===== src/rtl/alu_issue_stage_if.sv =====
// Handshake and ALU-side bundle for alu_issue_stage: upstream operation fields,
// the combinational ALU connection and the writeback result port.
interface alu_issue_stage_if #(
  parameter int unsigned DATA_W = 16,
  parameter int unsigned IMM_W  = 5
);
  logic              in_valid;
  logic              in_ready;
  logic [DATA_W-1:0] in_rdata_a;
  logic [DATA_W-1:0] in_rdata_b;
  logic [1:0]        in_aluop;
  logic [1:0]        in_shift;
  logic              in_asel;
  logic              in_bsel;
  logic [IMM_W-1:0]  in_imm;

  logic [1:0]        alu_op;
  logic [DATA_W-1:0] alu_ain;
  logic [DATA_W-1:0] alu_bin;
  logic [DATA_W-1:0] alu_result;

  logic              out_valid;
  logic              out_ready;
  logic [DATA_W-1:0] out_c;
  logic [2:0]        out_status;

  // Stage side.
  modport slave (
    input  in_valid, in_rdata_a, in_rdata_b, in_aluop, in_shift, in_asel, in_bsel, in_imm,
    output in_ready,
    output alu_op, alu_ain, alu_bin,
    input  alu_result,
    output out_valid, out_c, out_status,
    input  out_ready
  );

  // Upstream, ALU and writeback side.
  modport master (
    output in_valid, in_rdata_a, in_rdata_b, in_aluop, in_shift, in_asel, in_bsel, in_imm,
    input  in_ready,
    input  alu_op, alu_ain, alu_bin,
    output alu_result,
    input  out_valid, out_c, out_status,
    output out_ready
  );
endinterface


===== src/rtl/alu_issue_stage.sv =====
// Sequential issue stage around the 16-bit combinational ALU: operand capture, B shifter,
// operand muxes, C register and {V,N,Z} status. ALU_ISSUE_STAGE_BYPASS_EN enables DONE->EXEC.
module alu_issue_stage #(
  parameter int unsigned DATA_W = 16,
  parameter int unsigned IMM_W  = 5
) (
  input logic             clk,
  input logic             reset,
  alu_issue_stage_if.slave bus
);

  typedef enum logic [1:0] {StIdle, StExec, StDone} state_e;

  state_e            state_q;
  logic              in_ready_q;
  logic              out_valid_q;
  logic [DATA_W-1:0] a_q;
  logic [DATA_W-1:0] b_q;
  logic [DATA_W-1:0] c_q;
  logic [IMM_W-1:0]  imm_q;
  logic [1:0]        op_q;
  logic [1:0]        shift_q;
  logic              asel_q;
  logic              bsel_q;
  logic [2:0]        status_q;

  logic              in_ready;
  logic              capture;
  logic [DATA_W-1:0] b_shift;
  logic [DATA_W-1:0] imm_ext;
  logic [DATA_W-1:0] ain;
  logic [DATA_W-1:0] bin;
  logic              flag_v;
  logic              flag_n;
  logic              flag_z;

`ifdef ALU_ISSUE_STAGE_BYPASS_EN
  // A result leaving DONE frees the stage in the same cycle.
  assign in_ready = in_ready_q | (out_valid_q & bus.out_ready);
`else
  assign in_ready = in_ready_q;
`endif

  assign capture = bus.in_valid & in_ready;

  always_ff @(posedge clk or posedge reset) begin
    if (reset) begin
      state_q     <= StIdle;
      in_ready_q  <= 1'b1;
      out_valid_q <= 1'b0;
    end else begin
      unique case (state_q)
        StIdle: begin
          if (capture) begin
            state_q    <= StExec;
            in_ready_q <= 1'b0;
          end
        end
        StExec: begin
          state_q     <= StDone;
          out_valid_q <= 1'b1;
        end
        StDone: begin
          if (bus.out_ready) begin
            out_valid_q <= 1'b0;
            if (capture) begin
              state_q <= StExec;
            end else begin
              state_q    <= StIdle;
              in_ready_q <= 1'b1;
            end
          end
        end
        default: begin
          state_q     <= StIdle;
          in_ready_q  <= 1'b1;
          out_valid_q <= 1'b0;
        end
      endcase
    end
  end

  always_ff @(posedge clk or posedge reset) begin
    if (reset) begin
      a_q      <= '0;
      b_q      <= '0;
      imm_q    <= '0;
      op_q     <= '0;
      shift_q  <= '0;
      asel_q   <= 1'b0;
      bsel_q   <= 1'b0;
      c_q      <= '0;
      status_q <= '0;
    end else begin
      if (capture) begin
        a_q     <= bus.in_rdata_a;
        b_q     <= bus.in_rdata_b;
        imm_q   <= bus.in_imm;
        op_q    <= bus.in_aluop;
        shift_q <= bus.in_shift;
        asel_q  <= bus.in_asel;
        bsel_q  <= bus.in_bsel;
      end
      if (state_q == StExec) begin
        c_q      <= bus.alu_result;
        status_q <= {flag_v, flag_n, flag_z};
      end
    end
  end

  always_comb begin
    b_shift = b_q;
    unique case (shift_q)
      2'b00: b_shift = b_q;
      2'b01: b_shift = {b_q[DATA_W-2:0], 1'b0};
      2'b10: b_shift = {1'b0, b_q[DATA_W-1:1]};
      2'b11: b_shift = {b_q[DATA_W-1], b_q[DATA_W-1:1]};
      default: b_shift = b_q;
    endcase
  end

  assign imm_ext = {{(DATA_W - IMM_W){imm_q[IMM_W-1]}}, imm_q};
  assign ain     = asel_q ? '0 : a_q;
  assign bin     = bsel_q ? imm_ext : b_shift;

  always_comb begin
    flag_z = (bus.alu_result == '0);
    flag_n = bus.alu_result[DATA_W-1];
    flag_v = 1'b0;
    case (op_q)
      2'b00: flag_v = (ain[DATA_W-1] == bin[DATA_W-1]) &&
                      (bus.alu_result[DATA_W-1] != ain[DATA_W-1]);
      2'b01: flag_v = (ain[DATA_W-1] != bin[DATA_W-1]) &&
                      (bus.alu_result[DATA_W-1] != ain[DATA_W-1]);
      default: flag_v = 1'b0;
    endcase
  end

  assign bus.in_ready   = in_ready;
  assign bus.alu_op     = op_q;
  assign bus.alu_ain    = ain;
  assign bus.alu_bin    = bin;
  assign bus.out_valid  = out_valid_q;
  assign bus.out_c      = c_q;
  assign bus.out_status = status_q;

endmodule


===== src/flat_wrapper.sv =====
// flat-port wrapper written by rule: the top's interface ports become plain ports
module alu_issue_stage_flat 
#(
  parameter int unsigned DATA_W = 16,
  parameter int unsigned IMM_W  = 5
)
  (clk, reset, bus_in_valid, bus_in_rdata_a, bus_in_rdata_b, bus_in_aluop, bus_in_shift, bus_in_asel, bus_in_bsel, bus_in_imm, bus_in_ready, bus_alu_op, bus_alu_ain, bus_alu_bin, bus_alu_result, bus_out_valid, bus_out_c, bus_out_status, bus_out_ready);
  alu_issue_stage_if #(.DATA_W(DATA_W), .IMM_W(IMM_W)) bus_i ();
  input logic clk;
  input logic reset;
  input wire logic [$bits(bus_i.in_valid)-1:0] bus_in_valid;
  input wire logic [$bits(bus_i.in_rdata_a)-1:0] bus_in_rdata_a;
  input wire logic [$bits(bus_i.in_rdata_b)-1:0] bus_in_rdata_b;
  input wire logic [$bits(bus_i.in_aluop)-1:0] bus_in_aluop;
  input wire logic [$bits(bus_i.in_shift)-1:0] bus_in_shift;
  input wire logic [$bits(bus_i.in_asel)-1:0] bus_in_asel;
  input wire logic [$bits(bus_i.in_bsel)-1:0] bus_in_bsel;
  input wire logic [$bits(bus_i.in_imm)-1:0] bus_in_imm;
  output wire logic [$bits(bus_i.in_ready)-1:0] bus_in_ready;
  output wire logic [$bits(bus_i.alu_op)-1:0] bus_alu_op;
  output wire logic [$bits(bus_i.alu_ain)-1:0] bus_alu_ain;
  output wire logic [$bits(bus_i.alu_bin)-1:0] bus_alu_bin;
  input wire logic [$bits(bus_i.alu_result)-1:0] bus_alu_result;
  output wire logic [$bits(bus_i.out_valid)-1:0] bus_out_valid;
  output wire logic [$bits(bus_i.out_c)-1:0] bus_out_c;
  output wire logic [$bits(bus_i.out_status)-1:0] bus_out_status;
  input wire logic [$bits(bus_i.out_ready)-1:0] bus_out_ready;
  assign bus_i.in_valid = bus_in_valid;
  assign bus_i.in_rdata_a = bus_in_rdata_a;
  assign bus_i.in_rdata_b = bus_in_rdata_b;
  assign bus_i.in_aluop = bus_in_aluop;
  assign bus_i.in_shift = bus_in_shift;
  assign bus_i.in_asel = bus_in_asel;
  assign bus_i.in_bsel = bus_in_bsel;
  assign bus_i.in_imm = bus_in_imm;
  assign bus_in_ready = bus_i.in_ready;
  assign bus_alu_op = bus_i.alu_op;
  assign bus_alu_ain = bus_i.alu_ain;
  assign bus_alu_bin = bus_i.alu_bin;
  assign bus_i.alu_result = bus_alu_result;
  assign bus_out_valid = bus_i.out_valid;
  assign bus_out_c = bus_i.out_c;
  assign bus_out_status = bus_i.out_status;
  assign bus_i.out_ready = bus_out_ready;
  alu_issue_stage #(.DATA_W(DATA_W), .IMM_W(IMM_W)) u_core (.clk(clk), .reset(reset), .bus(bus_i));
endmodule

===== config.mk =====
export PLATFORM = asap7
export DESIGN_NAME = alu_issue_stage_flat
export DESIGN_NICKNAME = d
export VERILOG_FILES = /design/src/rtl/alu_issue_stage_if.sv /design/src/rtl/alu_issue_stage.sv /design/src/flat_wrapper.sv
export SDC_FILE = /design/constraint.sdc
export NUM_CORES = 1
export LEC_CHECK = 0
export BUFFER_PORTS_ARGS = -buffer_cell BUFx2_ASAP7_75t_R
export CORE_ASPECT_RATIO = 0.75
export CORE_MARGIN = 2.5
export CORE_UTILIZATION = 55
export CORNER = BC
export CTS_CLUSTER_SIZE = 25
export DETAILED_ROUTE_END_ITERATION = 16
export GPL_ROUTABILITY_DRIVEN = 0
export PLACE_DENSITY = 0.81
export SKIP_LAST_GASP = 1
export SLEW_MARGIN = 20
export SYNTH_ARGS = -nofsm -noshare
export SYNTH_HDL_FRONTEND = slang
export SYNTH_SLANG_ARGS = --single-unit

===== constraint.sdc =====
# times in ps, capacitances in fF
create_clock -name clk -period 530 [get_ports clk]
set_input_delay 53 -clock clk [delete_from_list [all_inputs] [get_ports clk]]
set_output_delay 53 -clock clk [all_outputs]
set_load 1 [all_outputs]

==> metrics.cfg, run 1 <==
[yosys]
synthesis.area_per_instance_um2=0.136
netlist-cell-type-count=25
synth_cells=380
synth_sequential_area_ratio_pct=47.7
netlist_area_um2=51.6
ys_ff_latch=65
ys_warn_count=1

[power_and_ir_drop]
static_leak_nw=30.9
power.share.clock_pct=14.4
cellInternalPower_uw=764
total_power_mw=1.12
p_sw_share_pct=32.0
cellPowerDensity_nw_per_um2=17400
power_frac_comb_pct=50.7
switching_power_uw=360
seq_pwr_share_pct=34.9
irDropWorstVdd_mv=6.21

[sta]
timing_max_transition_violations_final=0
rsz0062_at_grt=false
finalClockSkew_ps=2.24
setup-tns-final_ps=0
finalHoldViolCount=0
total_of_endpoints_with_negative_setup_slack_in_the_final_report=0
relSlewSlack_pct=33.6
timing.final.crit_share_pct=63.6
finalWorstPathRequiredPeriod_ps=337
fmax_mhz=2970
worst_slew_pin_slew_ps=212

[cells_and_area]
insertedDiodeCount=0
area_growth_pct=24.8
share_of_post_route_cells_with_drive_strength_above_1_pct=46.2
layout_common_cells=120 x BUFx2, 72 x OA21x2, 65 x DFFASRHQNx1, 65 x TIEHIx1, 64 x AO21x1
finalNetCount=606
most_common_cell_after_layout_fill_and_taps_aside=BUFx2

[outcome]
status=finished, final reports clean

[detailed_routing]
drt_first_iter_violations=132
route.detailed.wl_per_inst_um=2.10
m3RoutedLength_um=548
finalWirelength_um=1280
route.layer.m2.wl_um=436
post_drt_via_cell_ratio=6.67
antenna_violating_nets_post_route=0
dr_wl_m4_um=204
dr_total_vias=4056
first_pass_iters=4
post-route-drc-count=0

[critical_path]
cp_slowest_cell=DFFASRHQNx1
worst_setup_path_start_kind=flop
arrival_ps=284
timing.critical_path.fanout_max=25
crit_path_max_cell_delay_ps=99
setup.worst_path.end_class=output port
critPathKind=reg -> out
crit_path_cell_trace=INVx1 -> NAND2x1 -> OA211x2 -> AO21x1 -> OA21x2 -> BUFx2
crit_required_ps=477

[global_route]
number_of_global_route_vias_before_repair=3786
globalRouteTotalUtil_pct=7.03
grt_pass1_wl_um=1960
global_route.overflow_total=0
grt_max_degree=66

[clock_network]
cts_inserted_buffers=9
cts_tree=done
clock_sinks=65
clock-root-buffer=BUFx4
clk-insertion-delay-late_ps=45
cts.reportedPaths.clkPinSlew_ps=17
ctsLongestPathBuffers=2
post-cts-setup-buffers=0
ctsHoldBuffers=0
h-tree-depth=3
post_cts.resized_instances=0

[floorplan]
die_area_um2=217
initial_core_util_pct=57.3
cell_row_count=30
chipWidth_um=16.2
die_y_um=13.4
core_area_um2=90.1
io-pin-count=118

[place]
detailed_place_hpwl_um=974
place.port_buffers=117

[worst_hold_path]
hold_path.class=in -> reg

[run]
cap_viol_max_count=0

-- registers in the layout, summed over array words and instances (netlist names), 2 cells and up --
name and count:
u_core.a_q 16, u_core.b_q 16, u_core.bus.out_c 15, u_core.imm_q 5, u_core.bus.out_status 3, u_core.bus.alu_op 2, u_core.shift_q 2, u_core.state_q 2
-- power groups by stage --
stage / logic [mW] / registers, mW / clock network [mW]
2_1_floorplan: 0.463 / 0.369 / 0
3_3_place_gp: 0.567 / 0.395 / 0
3_5_place_dp: 0.574 / 0.397 / 0
4_1_cts: 0.576 / 0.392 / 0.163
5_1_grt: 0.601 / 0.397 / 0.168
6_report: 0.569 / 0.392 / 0.162
-- metrics by stage --
step	instances	instance area [µm²]	util, %	setup slack (ps)	hold slack [ps]
2_1_floorplan	444	54.4	-	305	37.2
3_3_place_gp	592	62.3	69.2	246	38.4
3_5_place_dp	592	62.3	69.2	244	39.2
4_1_cts	608	64.4	71.5	193	19.0
5_1_grt	608	64.4	71.5	182	16.4
6_report	608	64.4	71.5	193	19.1
-- cells in the mapped netlist, drive strengths merged --
library cell   n  area (µm²)
OAI22          1       0.146
OAI21          1       0.117
TIEHI          1      0.0437
OR5            5       0.583
BUF           29        2.36
AO32           1       0.117
INV           59        2.61
OA21          72        7.35
AOI21          5       0.583
DFFASRHQN     65        24.6
OR3            3       0.277
AND5           2       0.233
OR4            1       0.102
NAND2         28        2.51
NOR2           1       0.146
OA211         17        1.98
AND2          21        1.84
AO21          64        5.60
OR2            4       0.379
-- logic make-up (layout without fill, tap and decap cells) --
logic type	count (synthesis)	after routing	share of synthesized area (%)
buffers and inverters	88	192	9.63
and+or+nand+nor	65	65	11.8
DFF	65	65	47.7
other	1	65	0.0847
AOI/OAI and AO/OA	161	161	30.8
-- routing by layer --
metal | GRT usage (%) | part of all wire [%]
M7 | 0 | 0
M6 | 0 | 0
M5 | 2.86 | 6.7
M4 | 5.35 | 16
M3 | 12.5 | 43
M2 | 14.1 | 34
-- final timing paths --
path                            slack (ps)                                    to                            startpoint  cells after the start
worst max-delay path                   193                        bus_alu_bin[5]         u_core.shift_q[0]$_DFFE_PP0P_                      6
worst min-delay path                    19             u_core.b_q[1]$_DFFE_PP0P_                     bus_in_rdata_b[1]                      2
worst max register to register         224            u_core.b_q[14]$_DFFE_PP0P_       u_core.bus.in_ready$_DFFE_PP1P_                      3
worst min register to register          40  u_core.bus.out_status[0]$_DFFE_PP0P_  u_core.bus.out_status[0]$_DFFE_PP0P_                      1
max in group asynchronous              402       u_core.bus.in_ready$_DFFE_PP1P_                                 reset                      2
min in group asynchronous               56             u_core.a_q[7]$_DFFE_PP0P_                                 reset                      2
-- area by class of cell --
type	count	area, µm²
Clock buffer	16	2.07
Inverter	59	2.62
Tap cell	60	1.75
Sequential cell	65	24.6
Timing Repair Buffer	117	8.53
Fill cell	513	25.7
Tie cell	65	2.84
Multi-Input combinational cell	226	22.0
-- critical path, delay by kind of cell (launching register included) --
kind / cells / cell delay [ps]
and+or+nand+nor: 1 / 9
DFF: 1 / 99
buffers and inverters: 2 / 68
AOI/OAI and AO/OA: 3 / 60
(Power assumes the default switching activity.)
==> run 2, diff against run 1 <==
- ABC_AREA: not set -> 1
- CORE_UTILIZATION: 55 -> 53
- PLACE_DENSITY: 0.81 -> 0.79
- clock period: 530 -> 325 ps (I/O delays scaled with it)
==> run 2 against run 1 <==
  * Via count down 3.5%
  * Worst setup slack worse by 160 ps
  * Cell count up 6.1%
  * Total power up 62%
  * Sequential cell count unchanged
  * Register-to-register slack worse by 110 ps
  * Global-route usage down 0.21 points
  * Clock power up 48%
  * Clock-buffer cell count down 1
  * Sequential share of layout area down 1.4 points
  * First-iteration DRC count up 20%
  * Largest cell class unchanged
==> metrics.cfg, run 2 <==
[run]
cap_viol_max_count=0

[yosys]
postSynth.asyncResetShare_pct=100
synthesis.area_per_instance_um2=0.141
netlist_area_um2=49.0
synth.cells.most_frequent=84 x AO21x1, 79 x NOR2x1, 65 x DFFASRHQNx1, 45 x INVx1, 15 x BUFx2
yosys_most_used_dff=DFFASRHQNx1
synth_sequential_area_ratio_pct=50.3
ys_warn_count=1
netlist-cell-type-count=28
synth_cells=348
synth_most_common_cell=AO21x1
ys_ff_latch=65
synth_largest_area_cell=DFFASRHQNx1
synth_area_leaders=DFFASRHQNx1 50%, AO21x1 15%, NOR2x1 14%
synth_top_area_share_pct=50.3

[sta]
worst_slew_pin_slew_ps=126
worst_setup_margin_ps=34.2
relSlewSlack_pct=60.5
setup-tns-final_ps=0
timing_max_transition_violations_final=0
finalClockSkew_ps=2.57
total_of_endpoints_with_negative_setup_slack_in_the_final_report=0
finalWorstPathRequiredPeriod_ps=291
finalHoldViolCount=0
fmax_mhz=3440
rsz0062_at_grt=false
timing.final.crit_share_pct=89.5

[detailed_routing]
post-route-drc-count=0
post_drt_via_cell_ratio=6.07
drt_first_iter_violations=158
antenna_violating_nets_post_route=0
finalWirelength_um=1250
dr_total_vias=3915
first_pass_iters=3
route.detailed.wl_per_inst_um=1.93

[cells_and_area]
share_of_post_route_cells_with_drive_strength_above_1_pct=36.1
finalNetCount=643
insertedDiodeCount=0
fillCellCount=468
most_common_cell_after_layout_fill_and_taps_aside=BUFx2
layout_common_cells=177 x BUFx2, 84 x AO21x1, 78 x NOR2x1, 65 x DFFASRHQNx1, 65 x TIEHIx1
area_growth_pct=36.5

[clock_network]
clk-insertion-delay-late_ps=46
cts_tree=done
post-cts-setup-buffers=0
post_cts.resized_instances=0
cts.reportedPaths.clkPinSlew_ps=15
cts_inserted_buffers=9
ctsHoldBuffers=47
h-tree-depth=3
ctsLongestPathBuffers=2
clock-root-buffer=BUFx4
clock_sinks=65

[floorplan]
chipWidth_um=16.1
core_area_um2=89.2
die_y_um=13.3
io-pin-count=118
cell_row_count=30
initial_core_util_pct=54.9
die_area_um2=215

[worst_hold_path]
hold_path.class=in -> async

[place]
place.port_buffers=117
detailed_place_hpwl_um=937
post_place_worst_slack_ps=86.9

[critical_path]
crit_required_ps=293
arrival_ps=258
worst_setup_path_start_kind=flop
setup.worst_path.end_class=output port
r2r.worst_path.cells=6
timing.critical_path.fanout_max=14
critPathKind=reg -> out

[global_route]
grt_pass1_wl_um=1910
grt_max_degree=42
globalRouteTotalUtil_pct=6.82
number_of_global_route_vias_before_repair=3641
global_route.overflow_total=0

[power_and_ir_drop]
cellPowerDensity_nw_per_um2=27200
static_leak_nw=29.8
irDropWorstVdd_mv=9.40

[outcome]
status=finished, final reports clean

-- run 2: layer usage --
metal  GRT usage, %  vias to the layer above  routed length (µm)
M4             4.26                       71                 162
M3             12.5                      276                 556
M2             14.1                     2046                 441
M6                0                        0                   0
M1                -                     1522                   -
M7                0                        -                   0
M5             2.65                        0                  85
-- run 2: area by class of cell --
| cell class | count | area, µm² | area share, % |
|---|---|---|---|
| flip-flops and latches | 65 | 24.6 | 36.8 |
| multi-input cells | 212 | 20.5 | 30.6 |
| repair buffers | 178 | 13.2 | 19.7 |
| tie cells | 65 | 2.84 | 4.25 |
| inverters | 49 | 2.22 | 3.31 |
| clock buffers | 15 | 1.78 | 2.66 |
| well taps | 60 | 1.75 | 2.61 |
| clock inverters | 1 | 0.0729 | 0.109 |
-- run 2: kinds of logic after synthesis --
group | Yosys count | synth area share, %
other | 1 | 0.0892
xor gates and xnor gates | 2 | 0.714
buffers and inverters | 70 | 8.03
AOI/OAI and AO/OA | 117 | 23.6
and+or+nand+nor | 93 | 17.3
DFF | 65 | 50.3
-- run 2: worst paths after layout --
| path | from | endpoint | slack [ps] |
|---|---|---|---|
| worst max register to register | u_core.state_q[1]$_DFFE_PP0P_ | u_core.bus.out_status[0]$_DFFE_PP0P_ | 111 |
| worst min register to register | u_core.bus.out_valid$_DFFE_PP0P_ | u_core.bus.out_valid$_DFFE_PP0P_ | 47 |
| worst min-delay path | reset | u_core.bus.out_c[12]$_DFFE_PP0P_ | 2 |
| max in group asynchronous | reset | u_core.b_q[12]$_DFFE_PP0P_ | 240 |
| min in group clk | bus_alu_result[12] | u_core.bus.out_c[12]$_DFFE_PP0P_ | 2 |
| worst max-delay path | u_core.shift_q[1]$_DFFE_PP0P_ | bus_alu_bin[14] | 34 |
-- run 2: through the flow --
stage / hold WS [ps] / power (mW) / std cells / util [%] / cell area (µm²)
floorplan: 29.0 / 1.33 / 412 / - / 51.8
detailed placement: 44.9 / 1.57 / 572 / 68.3 / 60.9
global placement: 44.6 / 1.56 / 572 / 68.3 / 60.9
global route: 0.114 / 1.89 / 645 / 75.0 / 66.9
finish: 2.10 / 1.82 / 645 / 75.0 / 66.9
CTS: 0.0413 / 1.82 / 635 / 74.2 / 66.2
-- run 2: worst max-delay path: stages (launching register included) --
cell,delay (ps)
DFFASRHQNx1,68
INVx2,33
NOR2x1,46
AO221x1,34
AO21x1,16
BUFx2,14
-- run 2: report_power, final --
part | internal (mW) | switching, mW | total, mW
combinational | 0.493 | 0.462 | 0.955
sequential | 0.496 | 0.133 | 0.629
clock | 0.134 | 0.106 | 0.240
==> run 3, diff against run 2 <==
- ABC_AREA: 1 -> not set
==> run 3 against run 2 <==
  * Worst setup slack better by 12 ps
  * Clock-buffer cell count is 2 lower
  * Routed wire length is 7.7% higher
  * Register-to-register slack worse by 24 ps
  * Combinational power is 1% higher
  * Via count is 11% higher
  * Sequential power is 1% lower
  * Global-route usage is 0.41 points higher
  * Cell area is 3.0% higher
  * Cell count is 4.0% higher
  * Total power hardly changed
  * Die area is 3.5% higher
  * Critical path type unchanged
  * Critical endpoint is now bus_alu_bin[0]
==> metrics.cfg, run 3 (synthesis gave the netlist of run 1 again) <==
[power_and_ir_drop]
cellPowerDensity_nw_per_um2=26500
static_leak_nw=33.8
irDropWorstVdd_mv=5.15

[clock_network]
h-tree-depth=3
clk-insertion-delay-late_ps=46
cts_inserted_buffers=9
ctsLongestPathBuffers=2
clock-root-buffer=BUFx4
post_cts.resized_instances=0
clock_sinks=65
cts.reportedPaths.clkPinSlew_ps=16
cts_tree=done

[cells_and_area]
most_common_cell_after_layout_fill_and_taps_aside=BUFx2
share_of_post_route_cells_with_drive_strength_above_1_pct=51.7
insertedDiodeCount=0
fillCellCount=475
layout_common_cells=176 x BUFx2, 72 x OA21x2, 65 x DFFASRHQNx1, 65 x TIEHIx1, 64 x AO21x1
area_growth_pct=33.5
finalNetCount=669
fin_area_um2=68.9

[critical_path]
worst_setup_path_start_kind=flop
crit_family=flip-flops
path_buf_inv=2
timing.critical_path.fanout_max=18
arrival_ps=246
crit_path_cell_trace=INVx2 -> OR3x1 -> OA211x2 -> AOI21x1 -> BUFx2
crit_required_ps=293
crit_path_max_cell_delay_ps=80
critPathKind=reg -> out
setup.worst_path.end_class=output port
cp_slowest_cell=DFFASRHQNx1

[global_route]
grt_max_degree=38
number_of_global_route_vias_before_repair=3913
global_route.overflow_total=0
grt_pass1_wl_um=2040
globalRouteTotalUtil_pct=7.24

[detailed_routing]
top_layer_in_use=M5
first_pass_iters=3
dr_wl_m4_um=219
dr_total_vias=4340
antenna_violating_nets_post_route=0
post-route-drc-count=0
route.layer.m2.wl_um=463
drt_first_iter_violations=142
post_drt_via_cell_ratio=6.47
route.detailed.wl_per_inst_um=2.00
finalWirelength_um=1340
m3RoutedLength_um=571

[place]
place.port_buffers=117
detailed_place_hpwl_um=1000
placement.cell_area_um2=62.8

[sta]
finalHoldViolCount=0
timing.final.crit_share_pct=85.7
relSlewSlack_pct=62.6
finalWorstPathRequiredPeriod_ps=278
setup-tns-final_ps=0
fmax_mhz=3590
timing.hold.ws_ps=2.75
timing_max_transition_violations_final=0
rsz0062_at_grt=false
worst_slew_pin_slew_ps=120
total_of_endpoints_with_negative_setup_slack_in_the_final_report=0
finalClockSkew_ps=2.54

[floorplan]
chipWidth_um=16.4
io-pin-count=118
die_y_um=13.5
core_area_um2=91.9
die_area_um2=222
initial_core_util_pct=56.2
cell_row_count=30

[run]
cap_viol_max_count=0

[outcome]
status=finished, final reports clean

[worst_hold_path]
hold_path.class=in -> reg

[run 3: stage by stage]
step | cells | setup WS, ps | utilization [%] | power, mW
floorplan | 444 | 121 | - | 1.36
global placement | 597 | 95.4 | 68.4 | 1.58
detailed placement | 597 | 91.7 | 68.4 | 1.59
CTS | 666 | 47.1 | 74.6 | 1.83
global route | 671 | 35.5 | 75.0 | 1.90
finish | 671 | 46.6 | 75.0 | 1.82
[run 3: layer usage]
layer,GRT usage (%),vias to the layer above
M4,4.65,76
M7,0,-
M1,-,1648
M2,15.5,2241
M5,3.08,0
M3,12.6,375
M6,0,0
[run 3: tightest hold or removal path: stages]
cell	delay (ps)
BUFx2	12
OR3x1	11
NAND2x1	5
[run 3: final timing paths]
kind,startpoint,endpoint,slack [ps],cells past startpoint
max,u_core.shift_q[1]$_DFFE_PP0P_,bus_alu_bin[0],47,5
min,bus_out_ready,u_core.state_q[1]$_DFFE_PP0P_,3,3
max reg2reg,u_core.state_q[1]$_DFFE_PP0P_,u_core.bus.out_status[2]$_DFFE_PP0P_,87,4
min reg2reg,u_core.bus.out_status[0]$_DFFE_PP0P_,u_core.bus.out_status[0]$_DFFE_PP0P_,39,1
max in group asynchronous,reset,u_core.a_q[4]$_DFFE_PP0P_,241,3
min in group asynchronous,reset,u_core.bus.out_c[2]$_DFFE_PP0P_,9,2
[run 3: what timing repair did]
action | in CTS | in global routing
endpoints found under the hold margin | 53 | 5
setup buffers | 0 | 0
hold buffers | 53 | 5
[run 3: power breakdown]
part	total, mW	switching, mW	internal [mW]
registers	0.622	0.103	0.519
clock network	0.234	0.111	0.124
logic	0.967	0.388	0.579
[run 3: area by class of cell]
cell class / count / area, µm² / area share, %
clock inverters: 3 / 0.262 / 0.381
inverters: 59 / 2.62 / 3.81
multi-input cells: 226 / 22.0 / 31.9
flip-flops and latches: 65 / 24.6 / 35.8
clock buffers: 13 / 1.57 / 2.29
tie cells: 65 / 2.84 / 4.13
repair buffers: 180 / 13.3 / 19.2
well taps: 60 / 1.75 / 2.54
